Note: the PDK is modified. The flow below ran on ASAP7 with modified .lib files, in which the cells' delays, pin capacitances and power were randomly rescaled. The results are therefore not those of the original ASAP7. The other PDK files (.lef, .gds, wire RC) are unchanged.

File: config.mk
export PLATFORM = asap7
export DESIGN_NAME = mdl_mskreg
export DESIGN_NICKNAME = d
export VERILOG_FILES = /design/src/rtl/mdl_mskreg.sv
export SDC_FILE = /design/constraint.sdc
export NUM_CORES = 1
export LEC_CHECK = 0
export BC_NLDM_LIB_FILES = /design/modified/asap7sc7p5t_AO_RVT_FF_nldm_211120.lib /design/modified/asap7sc7p5t_INVBUF_RVT_FF_nldm_220122.lib /design/modified/asap7sc7p5t_OA_RVT_FF_nldm_211120.lib /design/modified/asap7sc7p5t_SIMPLE_RVT_FF_nldm_211120.lib /design/modified/asap7sc7p5t_SEQ_RVT_FF_nldm_220123.lib
export BUFFER_PORTS_ARGS = -buffer_cell BUFx2_ASAP7_75t_R
export CELL_PAD_IN_SITES_DETAIL_PLACEMENT = 0
export CELL_PAD_IN_SITES_GLOBAL_PLACEMENT = 1
export CORE_ASPECT_RATIO = 1.25
export CORE_MARGIN = 2
export CORE_UTILIZATION = 40
export CORNER = BC
export CTS_CLUSTER_SIZE = 20
export DETAILED_ROUTE_END_ITERATION = 10
export PLACE_DENSITY_LB_ADDON = 0.15
export SYNTH_ARGS = -nofsm -noshare
export SYNTH_HDL_FRONTEND = slang
export SYNTH_SLANG_ARGS = --single-unit
File: constraint.sdc
# times in ps, capacitances in fF
create_clock -name i_MCLK -period 174 [get_ports i_MCLK]
set_input_delay 8.7 -clock i_MCLK [delete_from_list [all_inputs] [get_ports i_MCLK]]
set_output_delay 8.7 -clock i_MCLK [all_outputs]
set_load 0.5 [all_outputs]
File: src/rtl/mdl_mskreg.sv
// Mask shift register: serially captures bootloop mask bits into a store during
// acquisition and replays the store, one bit per slot event, after each load strobe.
module mdl_mskreg #(
    parameter int MASK_LEN = 16
) (
    input  logic                i_MCLK,
    input  logic                i_RST_n,
    input  logic                i_CLK2M_PCEN_n,
    input  logic [19:0]         i_ROT20_n,
    input  logic                i_4BEN_n,
    input  logic                i_ACQ_MSK,
    input  logic                i_BDI,
    input  logic                i_MSKREG_SR_LD,
    output logic                o_MSK_BIT,
    output logic                o_MSK_VALID,
    output logic                o_ACQ_DONE,
    output logic [MASK_LEN-1:0] o_MSK_STORE
);

    localparam int ACQ_W = (MASK_LEN > 1) ? $clog2(MASK_LEN) : 1;
    localparam int OUT_W = $clog2(MASK_LEN + 1);
    localparam logic [ACQ_W-1:0] ACQ_LAST = ACQ_W'(MASK_LEN - 1);
    localparam logic [OUT_W-1:0] OUT_FULL = OUT_W'(MASK_LEN);

    logic                tick;
    logic                slot_evt;
    logic                rot_unused;

    logic [MASK_LEN-1:0] store_q,    store_d;
    logic [MASK_LEN-1:0] out_sr_q,   out_sr_d;
    logic [ACQ_W-1:0]    acq_cnt_q,  acq_cnt_d;
    logic [OUT_W-1:0]    out_cnt_q,  out_cnt_d;
    logic                valid_q,    valid_d;
    logic                acq_done_q, acq_done_d;

    assign tick       = ~i_CLK2M_PCEN_n;
    // Phase 10 only counts as a slot in 4-bit mode, giving two slots per rotation.
    assign slot_evt   = ~i_ROT20_n[0] | (~i_4BEN_n & ~i_ROT20_n[10]);
    assign rot_unused = &{i_ROT20_n[19:11], i_ROT20_n[9:1]};

    always_comb begin
        store_d    = store_q;
        out_sr_d   = out_sr_q;
        acq_cnt_d  = acq_cnt_q;
        out_cnt_d  = out_cnt_q;
        valid_d    = valid_q;
        acq_done_d = acq_done_q;

        if (tick) begin
            acq_done_d = 1'b0;
            if (i_ACQ_MSK) begin
                if (slot_evt) begin
                    store_d = {store_q[MASK_LEN-2:0], i_BDI};
                    if (acq_cnt_q == ACQ_LAST) begin
                        acq_cnt_d  = '0;
                        acq_done_d = 1'b1;
                    end else begin
                        acq_cnt_d = acq_cnt_q + ACQ_W'(1);
                    end
                end
            end else begin
                acq_cnt_d = '0;
            end

            // Load reads the pre-shift store, so a same-tick capture lands next time.
            if (i_MSKREG_SR_LD) begin
                out_sr_d  = store_q;
                out_cnt_d = OUT_FULL;
                valid_d   = 1'b1;
            end else if (slot_evt && (out_cnt_q != '0)) begin
                out_sr_d  = {out_sr_q[MASK_LEN-2:0], 1'b0};
                out_cnt_d = out_cnt_q - OUT_W'(1);
                valid_d   = (out_cnt_q != OUT_W'(1));
            end
        end
    end

    always_ff @(posedge i_MCLK) begin
        if (!i_RST_n) begin
            store_q    <= '0;
            out_sr_q   <= '0;
            acq_cnt_q  <= '0;
            out_cnt_q  <= '0;
            valid_q    <= 1'b0;
            acq_done_q <= 1'b0;
        end else begin
            store_q    <= store_d;
            out_sr_q   <= out_sr_d;
            acq_cnt_q  <= acq_cnt_d;
            out_cnt_q  <= out_cnt_d;
            valid_q    <= valid_d;
            acq_done_q <= acq_done_d;
        end
    end

    assign o_MSK_BIT   = out_sr_q[MASK_LEN-1] & valid_q;
    assign o_MSK_VALID = valid_q;
    assign o_ACQ_DONE  = acq_done_q;
    assign o_MSK_STORE = store_q;

endmodule

File: asap7_excerpts/config.mk
# Some lines of asap7/config.mk
# A value set with ?= is a default, which the design's own settings replace.
export DONT_USE_CELLS          = *x1p*_ASAP7* *xp*_ASAP7*
export DONT_USE_CELLS          += SDF* ICG*
export IO_PLACER_H             ?= M4
export IO_PLACER_V             ?= M5
export MIN_ROUTING_LAYER       ?= M2
export MIN_CLK_ROUTING_LAYER   ?= M4
export MAX_ROUTING_LAYER       ?= M7
File: asap7_excerpts/tech.lef
# Some lines of asap7/lef/asap7_tech_1x_201209.lef
LAYER M1
  TYPE ROUTING ;
  DIRECTION VERTICAL ;
  PITCH 0.036 ;
  WIDTH 0.018 ;
END M1
LAYER M2
  TYPE ROUTING ;
  DIRECTION HORIZONTAL ;
  WIDTH 0.018 ;
  PITCH 0.045 0.036 ;
END M2
LAYER M3
  TYPE ROUTING ;
  DIRECTION VERTICAL ;
  PITCH 0.036 ;
  WIDTH 0.018 ;
END M3
LAYER M4
  TYPE ROUTING ;
  DIRECTION HORIZONTAL ;
  PITCH 0.048 ;
  WIDTH 0.024 ;
END M4
LAYER M5
  TYPE ROUTING ;
  DIRECTION VERTICAL ;
  PITCH 0.048 ;
  WIDTH 0.024 ;
END M5
LAYER M6
  TYPE ROUTING ;
  DIRECTION HORIZONTAL ;
  PITCH 0.064 ;
  WIDTH 0.032 ;
END M6
LAYER M7
  TYPE ROUTING ;
  DIRECTION VERTICAL ;
  PITCH 0.064 ;
  WIDTH 0.032 ;
  TYPE ROUTING ;
  DIRECTION VERTICAL ;
END M7
# Some lines of asap7/lef/asap7sc7p5t_28_R_1x_220121a.lef
SITE asap7sc7p5t
  CLASS CORE ;
  SIZE 0.054 BY 0.270 ;
END asap7sc7p5t
File: asap7_excerpts/setRC.tcl
# Some lines of asap7/setRC.tcl
# kohm/um and fF/um, for estimates until the routed wires are extracted.
set_layer_rc -layer M2 -resistance 4.62311E-02 -capacitance 1.84542E-01
set_layer_rc -layer M3 -resistance 3.63251E-02 -capacitance 1.53955E-01
set_layer_rc -layer M4 -resistance 2.03083E-02 -capacitance 1.89434E-01
set_layer_rc -layer M5 -resistance 1.93005E-02 -capacitance 1.71593E-01
set_layer_rc -layer M6 -resistance 1.18619E-02 -capacitance 1.76146E-01
set_layer_rc -layer M7 -resistance 1.25311E-02 -capacitance 1.47030E-01
set_wire_rc -signal -resistance 3.23151E-02 -capacitance 1.73323E-01
set_wire_rc -clock -resistance 5.13971E-02 -capacitance 1.44549E-01
File: asap7_excerpts/modified/cells.lib
/* Modified .lib (not the original ASAP7 values) */
/* An excerpt, not the whole library; the values are the modified ones that the flow read. Cells:
   for some kinds of gate, the type with the most instances after synthesis of run 1. Some cells of
   the worst setup path after synthesis of run 1 are included. Delay tables are given for some arcs
   of that path, cut to the rows and columns near its slews and loads. Of an arc's conditions, only
   those that set its delay on the path are kept. Further tables are examples, with their first few
   index points only. Units and nominal conditions, the same in each file, are given once.
   Everything else is left out. */
/* /design/modified/asap7sc7p5t_AO_RVT_FF_nldm_211120.lib (modified) */
library (asap7sc7p5t_AO_RVT_FF_nldm_211120) {
  delay_model : table_lookup;
  capacitive_load_unit (1,ff);
  leakage_power_unit : "1pW";
  time_unit : "1ps";
  voltage_unit : "1V";
  nom_voltage : 0.77;
  lu_table_template (delay_template_7x7_x1) {
    variable_1 : input_net_transition;
    variable_2 : total_output_net_capacitance;
  }
  cell (AOI21x1_ASAP7_75t_R) {
    area : 0.11664;
    leakage_power () {
      value : 143.003;
    }
    pin (Y) {
      direction : output;
      function : "(!A1 * !B) + (!A2 * !B)";
      timing () {
        related_pin : "A1";
        timing_sense : negative_unate;
        timing_type : combinational;
        cell_rise (delay_template_7x7_x1) {
          index_1 ("5, 10, 20");
          index_2 ("0.36, 0.72");
          values ( \
            "4.05834, 4.76297", \
            "4.69768, 5.48102", \
            "5.5724, 6.47438" \
          );
        }
      }
    }
    pin (A1) {
      direction : input;
      capacitance : 1.14061;
    }
    pin (A2) {
      direction : input;
      capacitance : 1.00259;
    }
    pin (B) {
      direction : input;
      capacitance : 1.14229;
    }
  }
}
/* /design/modified/asap7sc7p5t_INVBUF_RVT_FF_nldm_220122.lib (modified) */
library (asap7sc7p5t_INVBUF_RVT_FF_nldm_211120) {
  lu_table_template (delay_template_7x7_x1) {
    variable_1 : input_net_transition;
    variable_2 : total_output_net_capacitance;
  }
  power_lut_template (power_template_7x7_x1) {
    variable_1 : input_transition_time;
    variable_2 : total_output_net_capacitance;
  }
  cell (BUFx2_ASAP7_75t_R) {
    area : 0.0729;
    leakage_power () {
      value : 114.812;
    }
    pin (Y) {
      direction : output;
      function : "A";
      internal_power () {
        related_pin : "A";
        rise_power (power_template_7x7_x1) {
          index_1 ("5, 10");
          index_2 ("1.44, 2.88");
          values ( \
            "0.313177, 0.327469", \
            "0.303803, 0.316247" \
          );
        }
      }
    }
    pin (A) {
      direction : input;
      capacitance : 0.427011;
    }
  }
  cell (BUFx6f_ASAP7_75t_R) {
    area : 0.1458;
    pin (Y) {
      direction : output;
      function : "A";
      timing () {
        related_pin : "A";
        timing_sense : positive_unate;
        timing_type : combinational;
        cell_fall (delay_template_7x7_x1) {
          index_1 ("5, 10, 20");
          index_2 ("2.88, 5.76");
          values ( \
            "7.69699, 8.77338", \
            "8.82097, 9.88951", \
            "10.8508, 11.9359" \
          );
        }
      }
    }
    pin (A) {
      direction : input;
      capacitance : 0.986538;
    }
  }
  cell (INVx1_ASAP7_75t_R) {
    area : 0.04374;
    leakage_power () {
      value : 63.9278;
    }
    pin (Y) {
      direction : output;
      function : "!A";
      timing () {
        related_pin : "A";
        timing_sense : negative_unate;
        timing_type : combinational;
        cell_rise (delay_template_7x7_x1) {
          index_1 ("5, 10, 20");
          index_2 ("0.72, 1.44");
          values ( \
            "4.22141, 5.82654", \
            "5.42272, 7.19338", \
            "7.1228, 9.47477" \
          );
        }
      }
    }
    pin (A) {
      direction : input;
      capacitance : 0.738413;
    }
  }
}
/* /design/modified/asap7sc7p5t_OA_RVT_FF_nldm_211120.lib (modified) */
library (asap7sc7p5t_OA_RVT_FF_nldm_211120) {
  lu_table_template (delay_template_7x7_x1) {
    variable_1 : input_net_transition;
    variable_2 : total_output_net_capacitance;
  }
  power_lut_template (power_template_7x7_x1) {
    variable_1 : input_transition_time;
    variable_2 : total_output_net_capacitance;
  }
  cell (OA211x2_ASAP7_75t_R) {
    area : 0.11664;
    leakage_power () {
      value : 148.325;
    }
    pin (Y) {
      direction : output;
      function : "(A1 * B * C) + (A2 * B * C)";
      timing () {
        related_pin : "B";
        timing_sense : positive_unate;
        timing_type : combinational;
        when : "(A1 * A2 * C)";
        cell_fall (delay_template_7x7_x1) {
          index_1 ("5, 10");
          index_2 ("1.44, 2.88");
          values ( \
            "19.1782, 21.3374", \
            "20.3659, 22.5226" \
          );
        }
      }
      internal_power () {
        related_pin : "C";
        when : "(!A1 * A2 * B)";
        rise_power (power_template_7x7_x1) {
          index_1 ("5, 10, 20");
          index_2 ("1.44, 2.88");
          values ( \
            "0.304757, 0.312724", \
            "0.301931, 0.309629", \
            "0.298423, 0.304926" \
          );
        }
      }
    }
    pin (A1) {
      direction : input;
      capacitance : 0.422109;
    }
    pin (A2) {
      direction : input;
      capacitance : 0.444927;
    }
    pin (B) {
      direction : input;
      capacitance : 0.340873;
    }
    pin (C) {
      direction : input;
      capacitance : 0.348864;
    }
  }
}
/* /design/modified/asap7sc7p5t_SIMPLE_RVT_FF_nldm_211120.lib (modified) */
library (asap7sc7p5t_SIMPLE_RVT_FF_nldm_250407) {
  lu_table_template (delay_template_7x7) {
    variable_1 : input_net_transition;
    variable_2 : total_output_net_capacitance;
  }
  cell (AND3x1_ASAP7_75t_R) {
    area : 0.08748;
    cell_leakage_power : 80.6029;
    leakage_power () {
      value : 80.6029;
    }
    pin (Y) {
      direction : output;
      function : "(A * B * C)";
    }
    pin (A) {
      direction : input;
      capacitance : 0.561857;
    }
    pin (B) {
      direction : input;
      capacitance : 0.526704;
    }
    pin (C) {
      direction : input;
      capacitance : 0.555059;
    }
  }
  cell (AND4x1_ASAP7_75t_R) {
    area : 0.10206;
    pin (Y) {
      direction : output;
      function : "(A * B * C * D)";
      timing () {
        related_pin : "C";
        timing_sense : positive_unate;
        timing_type : combinational;
        cell_rise (delay_template_7x7) {
          index_1 ("20, 40");
          index_2 ("0.72, 1.44, 2.88");
          values ( \
            "25.0555, 28.138, 33.306", \
            "27.408, 30.5894, 35.8729" \
          );
        }
      }
    }
    pin (A) {
      direction : input;
      capacitance : 0.565527;
    }
    pin (B) {
      direction : input;
      capacitance : 0.527919;
    }
    pin (C) {
      direction : input;
      capacitance : 0.526415;
    }
    pin (D) {
      direction : input;
      capacitance : 0.541848;
    }
  }
  cell (NAND2x1_ASAP7_75t_R) {
    area : 0.08748;
    cell_leakage_power : 107.344;
    leakage_power () {
      value : 107.344;
    }
    pin (Y) {
      direction : output;
      function : "(!A) + (!B)";
      timing () {
        related_pin : "A";
        timing_sense : negative_unate;
        timing_type : combinational;
        cell_rise (delay_template_7x7) {
          index_1 ("5, 10, 20");
          index_2 ("0.72, 1.44");
          values ( \
            "5.35091, 6.73247", \
            "6.48185, 7.87166", \
            "8.48307, 10.1367" \
          );
        }
      }
    }
    pin (A) {
      direction : input;
      capacitance : 0.949502;
    }
    pin (B) {
      direction : input;
      capacitance : 0.950884;
    }
  }
  cell (NOR2x1_ASAP7_75t_R) {
    area : 0.08748;
    cell_leakage_power : 55.5062;
    leakage_power () {
      value : 55.5062;
    }
    pin (Y) {
      direction : output;
      function : "(!A * !B)";
      timing () {
        related_pin : "A";
        timing_sense : negative_unate;
        timing_type : combinational;
        cell_rise (delay_template_7x7) {
          index_1 ("5, 10");
          index_2 ("0.72, 1.44");
          values ( \
            "5.01103, 6.40619", \
            "5.91112, 7.35081" \
          );
        }
      }
    }
    pin (A) {
      direction : input;
      capacitance : 0.81708;
    }
    pin (B) {
      direction : input;
      capacitance : 0.828143;
    }
  }
  cell (OR3x1_ASAP7_75t_R) {
    area : 0.08748;
    cell_leakage_power : 88.0961;
    leakage_power () {
      value : 88.0961;
    }
    pin (Y) {
      direction : output;
      function : "(A) + (B) + (C)";
    }
    pin (A) {
      direction : input;
      capacitance : 0.699454;
    }
    pin (B) {
      direction : input;
      capacitance : 0.65611;
    }
    pin (C) {
      direction : input;
      capacitance : 0.691507;
    }
  }
  cell (OR4x1_ASAP7_75t_R) {
    area : 0.10206;
    pin (Y) {
      direction : output;
      function : "(A) + (B) + (C) + (D)";
      timing () {
        related_pin : "D";
        timing_sense : positive_unate;
        timing_type : combinational;
        cell_fall (delay_template_7x7) {
          index_1 ("5, 10, 20");
          index_2 ("0.72, 1.44, 2.88");
          values ( \
            "25.7322, 28.6387, 33.3927", \
            "26.5351, 29.4395, 34.1885", \
            "28.0564, 30.9687, 35.7175" \
          );
        }
      }
    }
    pin (A) {
      direction : input;
      capacitance : 0.702915;
    }
    pin (B) {
      direction : input;
      capacitance : 0.6566;
    }
    pin (C) {
      direction : input;
      capacitance : 0.655197;
    }
    pin (D) {
      direction : input;
      capacitance : 0.674574;
    }
  }
  cell (XNOR2x2_ASAP7_75t_R) {
    area : 0.16038;
    cell_leakage_power : 186.782;
    leakage_power () {
      value : 186.782;
    }
    pin (Y) {
      direction : output;
      function : "(A * B) + (!A * !B)";
      timing () {
        related_pin : "B";
        timing_sense : negative_unate;
        timing_type : combinational;
        when : "!A";
        cell_fall (delay_template_7x7) {
          index_1 ("10, 20, 40");
          index_2 ("1.44, 2.88");
          values ( \
            "17.0017, 18.7108", \
            "18.2625, 19.9725", \
            "20.0068, 21.7011" \
          );
        }
      }
    }
    pin (A) {
      direction : input;
      capacitance : 0.974016;
    }
    pin (B) {
      direction : input;
      capacitance : 0.912906;
    }
  }
}
/* /design/modified/asap7sc7p5t_SEQ_RVT_FF_nldm_220123.lib (modified) */
library (asap7sc7p5t_SEQ_RVT_FF_nldm_220123) {
  lu_table_template (delay_template_7x7) {
    variable_1 : input_net_transition;
    variable_2 : total_output_net_capacitance;
  }
  power_lut_template (passive_power_template_7x1) {
    variable_1 : input_transition_time;
  }
  cell (DFFHQNx1_ASAP7_75t_R) {
    area : 0.2916;
    leakage_power () {
      value : 360.168;
    }
    pin (QN) {
      direction : output;
      function : "IQN";
      timing () {
        related_pin : "CLK";
        timing_sense : non_unate;
        timing_type : rising_edge;
        cell_rise (delay_template_7x7) {
          index_1 ("5, 10");
          index_2 ("1.44, 2.88, 5.76");
          values ( \
            "30.4107, 34.877, 42.3526", \
            "31.6678, 36.1392, 43.6316" \
          );
        }
      }
    }
    pin (CLK) {
      direction : input;
      capacitance : 0.568991;
      internal_power () {
        when : "(!D * !QN)";
        fall_power (passive_power_template_7x1) {
          index_1 ("5, 10");
          values ( \
            "0.970818, 0.962981" \
          );
        }
      }
    }
    pin (D) {
      direction : input;
      capacitance : 0.677272;
    }
    ff (IQN,IQNN) {
      clocked_on : "CLK";
      next_state : "!D";
    }
  }
}
(results with the modified .lib)
== Yosys cells after proc, flatten, opt, wreduce, memory -nomap -nowiden ==
Index checks and enable logic that the tools add are counted.

* Input bits: 27
* Register bits: 43
* Output and inout port bits: 19
* Logic and storage cells: 36

* Reductions and logical operators: 6
* Bitwise gates (word level): 7
* Equality and inequality tests: 3
* Mux-type cells: 12
* $add $sub $neg: 2

{| class="wikitable"
|+ Operator list
! operator !! number
|-
| 2-to-1 mux 16 bit || 2
|-
| 2-to-1 mux 4 bit || 3
|-
| 2-to-1 mux 5 bit || 2
|-
| 2-to-1 mux 1 bit || 5
|-
| != test 5 x 1 -> 1 bit, second input constant || 1
|-
| nonzero test 5 bit || 1
|-
| subtractor 5 x 1 -> 5 bit, second input constant || 1
|-
| adder 4 x 1 -> 4 bit, second input constant || 1
|-
| == test 4 bit, second input constant || 1
|-
| inverter 1 bit || 4
|-
| AND reduction 2 bit || 2
|-
| AND reduction 3 bit || 1
|-
| AND 1 bit || 2
|-
| != test 2 x 1 -> 1 bit, second input constant || 1
|-
| nonzero test 2 bit || 1
|-
| logical AND 1 bit || 1
|-
| OR 1 bit || 1
|}

== Logic depth before layout (Yosys ltp) ==
Gate-level depths: netlist of run 1.

* Depth in word-level cells: 6
* Gate-level depth with buffers: 6

== Least setup slack after synthesis of run 1 ==
Ideal clock, no wire load.

* Kind: register -> register
* From: register out_cnt_q[2]
* To: register out_cnt_q[4]
* Period minus slack after synthesis: 133.0 ps
* Setup time: 2.8 ps
* Cell stages (with the launch flop): 6
* Setup slack: 41.0 ps
* Arrival time: 130.2 ps
* Path through: DFFHQNx1 AND4x1 XNOR2x2 OR4x1 OA211x2 BUFx6f

* Cells in the longest elaborated chain, start to end: 4
* Elaborated cells between the ends (all ways): 7
* Those cells by class: add/sub: 1; mux: 2; reduce/logical: 4

{| class="wikitable"
|+ Ends and longest elaborated chain
! item !! RTL line !! RTL
|-
| from (decl) || 32 || <nowiki>logic [OUT_W-1:0] out_cnt_q, out_cnt_d;</nowiki>
|-
| from (signal assigned) || 90 || <nowiki>out_cnt_q <= out_cnt_d;</nowiki>
|-
| branches (longest 4 deep; another with subtractor 5 x 1 -> 5 bit) || n/a ||
|}

Several ways; the timed one is not identified. The select of a mux whose other input is x is not followed.
A chain may end at the register's enable or synchronous reset.

== Worst setup path in the final report of run 1 ==
* From: register out_cnt_q[0]
* To: register out_cnt_q[2]

The elaborated chain is that of the path after synthesis.

== The excerpt's cells in the synthesized netlist of run 1 ==
{| class="wikitable"
|+ Instances and area
! library cell !! number !! area of all instances (µm²)
|-
| DFFHQNx1 || 43 || 12.539
|-
| BUFx2 || 33 || 2.406
|-
| INVx1 || 30 || 1.312
|-
| AND3x1 || 23 || 2.012
|-
| OA211x2 || 19 || 2.216
|-
| AOI21x1 || 18 || 2.100
|-
| NOR2x1 || 17 || 1.487
|-
| NAND2x1 || 15 || 1.312
|-
| BUFx6f || 5 || 0.729
|-
| AND4x1 || 5 || 0.510
|-
| OR3x1 || 4 || 0.350
|-
| OR4x1 || 2 || 0.204
|-
| XNOR2x2 || 1 || 0.160
|-
| types not in the excerpt (13) || 58 || 6.007
|-
| all cells || 273 || 33.344
|}

== Cell delays on the worst setup path before layout of run 1 ==
Ideal clock, no wire load.

* Kind: register -> register
* Launch clock arrival: 0.0 ps

{| class="wikitable"
|+ Arcs
! library cell !! timing arc !! transitions !! slew at the input (ps) !! load capacitance (fF) !! cell delay (ps)
|-
| DFFHQNx1 || CLK -> QN || rise -> rise || 0.0 || 3.27 || 34.6
|-
| AND4x1 || C -> Y || rise -> rise || 23.0 || 1.35 || 28.1
|-
| XNOR2x2 || B -> Y || rise -> fall || 15.3 || 0.67 || 16.8
|-
| OR4x1 || D -> Y || fall -> fall || 4.5 || 0.34 || 24.1
|-
| OA211x2 || B -> Y || fall -> fall || 8.0 || 0.98 || 19.2
|-
| BUFx6f || A -> Y || fall -> fall || 7.6 || 0.67 || 7.5
|}

* Arrival time: 130.2 ps
* Required time: 171.2 ps
* Setup slack: 41.0 ps

(results with the modified .lib)
==> results of run 1 <==
## stage by stage
stage,area [um^2],std cells
floorplan,33.3,273
global placement,34.7,339
detailed placement,34.7,339
CTS,35.7,348
global route,35.7,348
finish,35.7,348
## Yosys cell counts, types with 2 or more instances
cell type             count  area (um^2)
AND2x2_ASAP7_75t_R        5        0.437
AND3x1_ASAP7_75t_R       23         2.01
AND4x1_ASAP7_75t_R        5        0.510
AO21x1_ASAP7_75t_R       17         1.49
AO32x1_ASAP7_75t_R        5        0.583
AOI21x1_ASAP7_75t_R      18         2.10
BUFx2_ASAP7_75t_R        33         2.41
BUFx3_ASAP7_75t_R         2        0.175
BUFx6f_ASAP7_75t_R        5        0.729
DFFHQNx1_ASAP7_75t_R     43         12.5
INVx1_ASAP7_75t_R        30         1.31
NAND2x1_ASAP7_75t_R      15         1.31
NOR2x1_ASAP7_75t_R       17         1.49
OA211x2_ASAP7_75t_R      19         2.22
OA21x2_ASAP7_75t_R       19         1.94
OR2x2_ASAP7_75t_R         3        0.262
OR3x1_ASAP7_75t_R         4        0.350
OR4x1_ASAP7_75t_R         2        0.204
## worst min path at each step
stage	from	end	slack (ps)	cells after the start
final	i_ACQ_MSK	acq_cnt_q[3]	4	3
after floorplan	i_ACQ_MSK	acq_cnt_q[3]	24	2
after CTS	i_ACQ_MSK	acq_cnt_q[3]	3	3
after detailed placement	i_RST_n	out_sr_q[8]	28	2
after global routing	i_ACQ_MSK	acq_cnt_q[3]	2	3
after global placement	i_RST_n	out_sr_q[8]	28	2
## cell families (layout without fill, tap and decap cells)
kind of cell,after synthesis,after routing
flip-flops,43,43
AND/OR/NAND/NOR,79,79
XOR/XNOR,1,1
AO/OA/AOI/OAI,80,80
buffers and inverters,70,71
## metal layers
metal  track usage  part of all wire  vias up  routed length, um
M7               0                 0        -                  0
M6               0                 0        0                  0
M5          0.0131             0.026        0                 15
M4          0.0206             0.086       20                 50
M3          0.0797              0.46       80                270
M2          0.0953              0.42     1186                246
M1               -                 -      906                  -
## layout by cell type, fill, tap and decap left out, types with 2 or more instances in the layout
cell / synthesis / layout
INVx1_ASAP7_75t_R: 30 / 30
OA21x2_ASAP7_75t_R: 19 / 19
AOI21x1_ASAP7_75t_R: 18 / 18
BUFx3_ASAP7_75t_R: 2 / 4
DFFHQNx1_ASAP7_75t_R: 43 / 43
NAND2x1_ASAP7_75t_R: 15 / 15
AO21x1_ASAP7_75t_R: 17 / 17
BUFx2_ASAP7_75t_R: 33 / 33
AND4x1_ASAP7_75t_R: 5 / 5
NOR2x1_ASAP7_75t_R: 17 / 17
OR3x1_ASAP7_75t_R: 4 / 4
OR2x2_ASAP7_75t_R: 3 / 3
AND3x1_ASAP7_75t_R: 23 / 23
OA211x2_ASAP7_75t_R: 19 / 19
AO32x1_ASAP7_75t_R: 5 / 5
OR4x1_ASAP7_75t_R: 2 / 2
AND2x2_ASAP7_75t_R: 5 / 5
## power breakdown
group,internal (uW),total [uW],switching (uW)
Combinational,83.4,151,67.9
Sequential,523,537,14.7
Clock,183,317,134
Total,789,1010,217
## critical path: stages (launching register included)
cell                  delay, ps
DFFHQNx1_ASAP7_75t_R         48
AND5x2_ASAP7_75t_R           32
OAI21x1_ASAP7_75t_R           6
BUFx6f_ASAP7_75t_R           13
AND3x1_ASAP7_75t_R           24
AO32x1_ASAP7_75t_R           16
## final cells by class
cell class                      count  area share
Multi-Input combinational cell    160       0.453
Sequential cell                    43       0.351
Timing Repair Buffer               33      0.0710
Tap cell                           74      0.0604
Inverter                           30      0.0367
Clock buffer                        7      0.0257
Clock inverter                      1     0.00204
## sequential cells by signal, indices dropped and copies added (netlist names)
signal	count
acq_cnt_q	4
o_ACQ_DONE	1
o_MSK_STORE	16
o_MSK_VALID	1
out_cnt_q	5
out_sr_q	16
## repair_timing
action	CTS	global route
hold endpoints to repair	5	0
setup endpoints to repair	0	0
hold buffers	1	0
==> results by group, run 1 <==
Final layout
  – Register cell area after layout: 12.5 um^2
  – Fin nets: 300
  – Layout cell share with drive strength beyond 1: 0.332
  – Total inserted antenna cells: 0
  – Footprint of the multi-input gates: 16.2 um^2
  – Fill count: 440
  – Utilization of the core after routing: 0.441
  – Area grow syn2layout: 7.13%

Die
  – Die Ht: 14.2 um
  – Ports placed on the boundary: 46
  – Initial standard-cell utilization of the core: 0.412
  – Die Outline Area: 173 um^2
  – Number of rows created at floorplan: 37
  – Core area: 80.9 um^2
  – Width of the chip: 12.2 um

Yosys
  – Simple-gate share of the synthesized area: 0.223
  – Fraction of registers with async set/reset: 0
  – Area share of xor/xnor cells in the synthesized design: 0.00481
  – Post-synthesis average cell area: 0.122 um^2
  – Cell area after synthesis: 33.3 um^2
  – Share of the yosys chip area belonging to registers: 0.376
  – Synth Net Count: 300
  – Cells after synthesis: 273
  – Distinct cell type count of the synthesized netlist: 26
  – Flop and latch count out of synthesis: 43
  – Yosys synthesis warning count: 1
  – Most frequently used flop master after synthesis: DFFHQNx1_ASAP7_75t_R
  – Adder and majority cell fraction of the synthesized area: 0
  – Largest family of logic cells by synthesized area: compound AO/OA/AOI/OAI gates
  – Share of the synthesized area in compound gates (AO/OA/AOI/OAI): 0.258

Run
  – # Max-Cap Violations: 0

Routing
  – First-pass iteration count of the detailed router: 2
  – Count of antenna-violating nets left after detailed routing: 0
  – DRC violations left: 0
  – Count of routing violations after the opening detailed-route iteration: 84
  – Routed wire length: 583 um
  – Wire per inst: 1.68 um
  – Ratio of routed vias to standard cells: 6.30
  – Via Count: 2,192

CTS
  – Deepest clock path buffer count: 2
  – Cts bufs inserted: 5
  – TritonCTS clock tree: built
  – Number of levels the H-tree was split into: 2
  – Worst-Skew Late Latency: 26 ps
  – Post-CTS setup buffer count: 0
  – Post-cts sizing count: 0
  – Root buffer selected by CTS: BUFx2_ASAP7_75t_R
  – Clock-pin slew on the worst setup and hold paths: 22 ps
  – Sink count of the clock tree: 43

Timing
  – Unrepaired setup endpoints after global routing: no
  – Final setup viols: 0
  – Least setup slack across all paths after layout: 24.1 ps
  – Total negative setup slack: 0 ps
  – Final worst path period need: 150 ps
  – Number of slew-limit violations in the final report: 0
  – Worst slack on hold paths: 3.98 ps
  – Final period utilization: 0.861
  – Count of final hold-check violations: 0
  – Worst-Margin Slew: 82.4 ps
  – Maximum clock skew at final layout: 2.55 ps
  – Fmax: 6670 MHz
  – Relative max-transition margin: 0.742

Run status
  – Outcome: finished clean

Setup path
  – Critical path launch point type: flip-flop
  – Data arrival time of the critical path: 175 ps
  – Startpoint of the most critical register-to-register path: out_cnt_q[0]
  – Destination of the worst register-to-register timing path: out_cnt_q[2]
  – CP max FO: 36
  – Crit path from: out_cnt_q[0]
  – Element type at the critical path end: flip-flop
  – Worst setup path category: reg2reg
  – Cells on worst reg2reg path: 5
  – R2R Setup Slk: 24 ps
  – Capturing element of the worst setup path: out_cnt_q[2]
  – CP required: 200 ps

Power and ir drop
  – Total power divided by cell area: 28,200 nW/um^2
  – Worst IR Drop VDD: 5.98 mV
  – Leakage: 0.0383 uW
  – Total power consumption of the routed design: 1010 uW

Global route
  – Pin count of the biggest net entering global routing: 38
  – Global-route wire length before repair: 972 um
  – Gr ovfl total: 0
  – Number of global-route vias before repair: 1,997
  – GRT Total Usage: 0.0427

Placed design
  – Post-placement setup slack: 27.5 ps
  – Global placer's final weighted congestion: 0.516
  – Dpl hpwl: 393 um
  – Total of buffers placed on input and output ports: 27

Hold path
  – Hold Crit Class: in2reg
(Power assumes the default switching activity.)
==> run 2, diff against run 1 <==
--- a/config.mk
+++ b/config.mk
@@ -10,7 +10,7 @@
 export CELL_PAD_IN_SITES_DETAIL_PLACEMENT = 0
 export CELL_PAD_IN_SITES_GLOBAL_PLACEMENT = 1
 export CORE_ASPECT_RATIO = 1.25
-export CORE_MARGIN = 2
+export CORE_MARGIN = 0.75
 export CORE_UTILIZATION = 40
 export CORNER = BC
 export CTS_CLUSTER_SIZE = 20
(results with the modified .lib)
==> run 2 against run 1 <==
Compared with the run above:
- register-to-register slack better by 5 ps
- clock skew up 0.13 ps
- utilization down 0.40 points
- via count down 0.23%
- sequential share of layout area up 0.086 points
- non-clock buffer count unchanged
- combinational power about the same
- design area down 0.24%
- routed wire length down 3.3%
- largest power group unchanged
- total power down 2.8%
- critical path depth unchanged
==> results by group, run 2 (synthesized netlist as in run 1, its figures left out) <==
Run status
  – Outcome: finished clean

Timing
  – Final setup viols: 0
  – Relative max-transition margin: 0.854
  – Count of final hold-check violations: 0
  – Worst-Margin Slew: 46.7 ps
  – Number of slew-limit violations in the final report: 0
  – Maximum clock skew at final layout: 2.68 ps
  – Worst slack on hold paths: 4.16 ps
  – Final period utilization: 0.835
  – Final worst path period need: 145 ps
  – Fmax: 6890 MHz
  – Unrepaired setup endpoints after global routing: no
  – Total negative setup slack: 0 ps

Global route
  – Pin count of the biggest net entering global routing: 34
  – Global-route wire length before repair: 935 um
  – Number of global-route vias before repair: 2,114
  – Gr ovfl total: 0
  – GRT Total Usage: 0.0659

CTS
  – Sink count of the clock tree: 43
  – Hold-fix buffer count after cts: 0
  – Post-CTS setup buffer count: 0
  – Cts bufs inserted: 5
  – Number of levels the H-tree was split into: 2
  – Worst-Skew Late Latency: 26 ps
  – Post-cts sizing count: 0
  – Clock-pin slew on the worst setup and hold paths: 21 ps
  – TritonCTS clock tree: built
  – Root buffer selected by CTS: BUFx2_ASAP7_75t_R
  – Deepest clock path buffer count: 2

Routing
  – Sum of M3 wire segment lengths after detailed routing: 288 um
  – Count of routing violations after the opening detailed-route iteration: 36
  – First-pass iteration count of the detailed router: 4
  – Routed wire length: 564 um
  – Count of antenna-violating nets left after detailed routing: 0
  – Via Count: 2,187
  – Wire per inst: 1.62 um
  – Detailed-routed wire length on M4: 35 um
  – Ratio of routed vias to standard cells: 6.28
  – M2 wire length: 227 um
  – DRC violations left: 0

Setup path
  – Element type at the critical path end: flip-flop
  – Largest delay contributor family on the critical path: simple AND/OR/NAND/NOR gates
  – Slowest stage cell, crit path: DFFHQNx1_ASAP7_75t_R
  – CP Buf/Inv Count: 1
  – CP required: 195 ps
  – CP max FO: 23
  – Longest individual stage delay on the worst path: 48 ps
  – Cells traversed along the worst timing path: AND5x2 -> OAI21x1 -> BUFx3 -> AND3x1 -> OA21x2
  – Data arrival time of the critical path: 166 ps
  – Worst setup path category: reg2reg
  – R2R Setup Slk: 29 ps
  – Critical path launch point type: flip-flop

Placed design
  – Global placer's final weighted congestion: 0.515
  – Cell Area, Placed: 34.7 um^2
  – Total of buffers placed on input and output ports: 27
  – Dpl hpwl: 387 um

Die
  – Core area: 81.5 um^2
  – Number of rows created at floorplan: 37
  – Die Ht: 11.7 um
  – Die Outline Area: 113 um^2
  – Ports placed on the boundary: 46
  – Width of the chip: 9.67 um
  – Initial standard-cell utilization of the core: 0.409

Final layout
  – Fin nets: 300
  – Top library cells by usage in the layout, fill and taps aside: DFFHQNx1_ASAP7_75t_R, BUFx2_ASAP7_75t_R, INVx1_ASAP7_75t_R, AND3x1_ASAP7_75t_R
  – Utilization of the core after routing: 0.437
  – Area grow syn2layout: 6.87%
  – Total inserted antenna cells: 0
  – Most common cell after layout, fill and taps aside: DFFHQNx1_ASAP7_75t_R
  – Total non-filler cell area in the finished layout: 35.6 um^2
  – Layout cell share with drive strength beyond 1: 0.332

Power and ir drop
  – Total power divided by cell area: 27,400 nW/um^2
  – Total power consumption of the routed design: 978 uW
  – Leakage: 0.0382 uW
  – Worst IR Drop VDD: 5.06 mV

Run
  – # Max-Cap Violations: 0

Hold path
  – Hold Crit Class: in2reg
## run 2: cell types whose count changed in the layout (fill, tap and decap cells not counted)
cell / change
BUFx12_ASAP7_75t_R: -1
INVx4_ASAP7_75t_R: +1
BUFx2_ASAP7_75t_R: -1
BUFx3_ASAP7_75t_R: +1
BUFx5_ASAP7_75t_R: +1
INVx3_ASAP7_75t_R: -1
## run 2: worst paths after layout
kind / endpoint / from / cells after the start
hold / removal: acq_cnt_q[3] / i_ACQ_MSK / 3
setup reg to reg: out_sr_q[2] / out_cnt_q[0] / 5
setup / recovery: out_sr_q[2] / out_cnt_q[0] / 5
hold reg to reg: out_sr_q[6] / out_sr_q[6] / 2
## run 2: power by group
group | internal (uW) | switching [uW] | total, uW | leakage (uW)
Sequential | 523 | 14.6 | 537 | 0.0168
Combinational | 83.7 | 68.1 | 152 | 0.0204
Clock | 153 | 136 | 289 | 0.000975
## run 2: worst register-to-register path: stages, from the launching register on
cell and delay (ps):
DFFHQNx1_ASAP7_75t_R 48, AND5x2_ASAP7_75t_R 28, OAI21x1_ASAP7_75t_R 7, BUFx3_ASAP7_75t_R 19, AND3x1_ASAP7_75t_R 27, OA21x2_ASAP7_75t_R 12
## run 2: metrics by stage
| step | instances | setup slack (ps) |
|---|---|---|
| after floorplan | 273 | 41.0 |
| after global placement | 340 | 28.1 |
| after detailed placement | 340 | 27.1 |
| after CTS | 348 | 29.2 |
| after global routing | 348 | 24.8 |
| final | 348 | 28.8 |
## run 2: layer usage
| metal | GRT usage | up-vias | part of all wire |
|---|---|---|---|
| M1 | - | 906 | - |
| M2 | 0.139 | 1182 | 0.40 |
| M3 | 0.136 | 83 | 0.51 |
| M4 | 0.0232 | 16 | 0.062 |
| M5 | 0.0221 | 0 | 0.025 |
| M6 | 0 | 0 | 0 |
| M7 | 0 | - | 0 |
## run 2: layout make-up
| cell class | instances | area, um^2 |
|---|---|---|
| Fill cell | 449 | 45.8 |
| Multi-Input combinational cell | 160 | 16.2 |
| Sequential cell | 43 | 12.5 |
| Timing Repair Buffer | 33 | 2.55 |
| Tap cell | 74 | 2.16 |
| Inverter | 30 | 1.31 |
| Clock buffer | 7 | 0.802 |
| Clock inverter | 1 | 0.0875 |
==> run 3, diff against run 2 <==
--- a/config.mk
+++ b/config.mk
@@ -11,7 +11,7 @@
 export CELL_PAD_IN_SITES_GLOBAL_PLACEMENT = 1
 export CORE_ASPECT_RATIO = 1.25
 export CORE_MARGIN = 0.75
-export CORE_UTILIZATION = 40
+export CORE_UTILIZATION = 39
 export CORNER = BC
 export CTS_CLUSTER_SIZE = 20
 export DETAILED_ROUTE_END_ITERATION = 10
==> constraint.sdc (replaced) <==
# times in ps, capacitances in fF
create_clock -name i_MCLK -period 130 [get_ports i_MCLK]
set_input_delay 6.5 -clock i_MCLK [delete_from_list [all_inputs] [get_ports i_MCLK]]
set_output_delay 6.5 -clock i_MCLK [all_outputs]
set_load 0.5 [all_outputs]
(results with the modified .lib)
==> run 3 against run 2 <==
Compared with the run above:
- sequential share of layout area is 2.0 points lower
- flip-flop and latch count stayed put
- design area is 5.9% higher
- via count is 4.6% higher
- global-route usage is 0.30 points lower
- critical path type unchanged
==> results by group, run 3 (synthesized netlist as in run 1, its figures left out) <==
Final layout
  – Top library cells by usage in the layout, fill and taps aside: DFFHQNx1_ASAP7_75t_R, BUFx2_ASAP7_75t_R, INVx1_ASAP7_75t_R, AND3x1_ASAP7_75t_R
  – Area grow syn2layout: 13.2%
  – Most common cell after layout, fill and taps aside: DFFHQNx1_ASAP7_75t_R
  – Fill count: 458
  – Footprint of the multi-input gates: 16.3 um^2
  – Register cell area after layout: 12.5 um^2
  – Layout cell share with drive strength beyond 1: 0.379
  – Non-filler instance count after layout: 369
  – Total inserted antenna cells: 0
  – Fin nets: 319

Timing
  – Number of slew-limit violations in the final report: 0
  – Final worst path period need: 127 ps
  – Count of final hold-check violations: 0
  – Worst slack on hold paths: 2.90 ps
  – Maximum clock skew at final layout: 2.72 ps
  – Least setup slack across all paths after layout: 2.89 ps
  – Fmax: 7870 MHz
  – Final setup viols: 0
  – Final period utilization: 0.978
  – Relative max-transition margin: 0.890
  – Worst-Margin Slew: 35.1 ps
  – Unrepaired setup endpoints after global routing: yes

CTS
  – Worst-Skew Late Latency: 26 ps
  – Sink count of the clock tree: 43
  – TritonCTS clock tree: built
  – Root buffer selected by CTS: BUFx2_ASAP7_75t_R
  – Deepest clock path buffer count: 2
  – Clock-pin slew on the worst setup and hold paths: 20 ps
  – Number of levels the H-tree was split into: 2
  – Cts bufs inserted: 5

Setup path
  – Critical path launch point type: flip-flop
  – CP max FO: 4
  – Cells on worst reg2reg path: 6
  – Data arrival time of the critical path: 153 ps
  – CP required: 156 ps
  – Element type at the critical path end: flip-flop
  – Startpoint of the most critical register-to-register path: out_cnt_q[2]
  – Destination of the worst register-to-register timing path: o_MSK_VALID
  – Worst setup path category: reg2reg
  – R2R Setup Slk: 3 ps
  – Crit path from: out_cnt_q[2]

Die
  – Initial standard-cell utilization of the core: 0.393
  – Die Ht: 11.8 um
  – Width of the chip: 9.77 um
  – Number of rows created at floorplan: 38
  – Core area: 84.8 um^2
  – Die Outline Area: 116 um^2
  – Ports placed on the boundary: 46

Global route
  – Number of global-route vias before repair: 2,144
  – Pin count of the biggest net entering global routing: 31
  – Global-route wire length before repair: 949 um
  – GRT Total Usage: 0.0629
  – Gr ovfl total: 0

Power and ir drop
  – Worst IR Drop VDD: 7.17 mV
  – Total power divided by cell area: 36,500 nW/um^2
  – Total power consumption of the routed design: 1380 uW
  – Leakage: 0.0413 uW

Placed design
  – Global placer's final weighted congestion: 0.508
  – Post-placement setup slack: -1.08 ps
  – Total of buffers placed on input and output ports: 27
  – Dpl hpwl: 389 um
  – Total instance count after detailed placement: 350

Routing
  – First-pass iteration count of the detailed router: 2
  – Count of routing violations after the opening detailed-route iteration: 25
  – DRC violations left: 0
  – Ratio of routed vias to standard cells: 6.20
  – Count of antenna-violating nets left after detailed routing: 0
  – Via Count: 2,288
  – Routed wire length: 591 um
  – Wire per inst: 1.60 um

Hold path
  – Worst hold path depth: 3
  – Hold Crit Class: in2reg
  – Worst Hold Launch: i_ACQ_MSK
  – Worst min-delay path endpoint: acq_cnt_q[3]

Run status
  – Outcome: finished clean

Run
  – # Max-Cap Violations: 0
run 3: worst max-delay path, stage by stage (launching register included):
cell and delay [ps]:
DFFHQNx1_ASAP7_75t_R 39, BUFx3_ASAP7_75t_R 10, BUFx3_ASAP7_75t_R 7, AND4x1_ASAP7_75t_R 22
INVx1_ASAP7_75t_R 5, OR4x1_ASAP7_75t_R 25, OA211x2_ASAP7_75t_R 19
run 3: how the worst max path moves through the flow:
stage                               to  slack (ps)  cells past startpoint
after floorplan           out_sr_q[10]          -1                      6
after global placement     out_sr_q[9]        -0.5                      5
after detailed placement   out_sr_q[9]          -1                      5
after CTS                  out_sr_q[9]         0.6                      5
after global routing       out_sr_q[5]        0.07                      5
final                      o_MSK_VALID           3                      6
run 3: through the flow:
step / TNS [ps] / cell area, um^2 / util
floorplan: -16.2 / 33.3 / -
global placement: -2.32 / 35.7 / 0.421
detailed placement: -4.46 / 35.7 / 0.421
CTS: 0 / 36.7 / 0.433
global route: 0 / 37.7 / 0.445
finish: 0 / 37.7 / 0.445
run 3: repair_timing:
| action | CTS | global route |
|---|---|---|
| setup endpoints to repair | 0 | 14 |
| hold endpoints to repair | 4 | 0 |
| setup buffers | 0 | 9 |
| resized for setup | 0 | 2 |
| hold buffers | 1 | 0 |
run 3: layout make-up:
class | instances | area share
clock buffer | 8 | 0.0243
inverter | 30 | 0.0348
multi-input combinational | 160 | 0.432
sequential | 43 | 0.332
tap | 76 | 0.0587
timing repair buffer | 52 | 0.118
run 3: metal layers:
layer | GRT usage | wire length [um]
M2 | 0.140 | 255
M3 | 0.130 | 294
M4 | 0.0184 | 30
M5 | 0.0181 | 11
M6 | 0 | 0
M7 | 0 | 0
run 3: power by group:
part	total, uW	internal [uW]	leakage (uW)	switching (uW)
sequential	715	700	0.0168	15.8
clock	405	231	0.000976	173
combinational	256	154	0.0235	102
total	1380	1090	0.0413	291
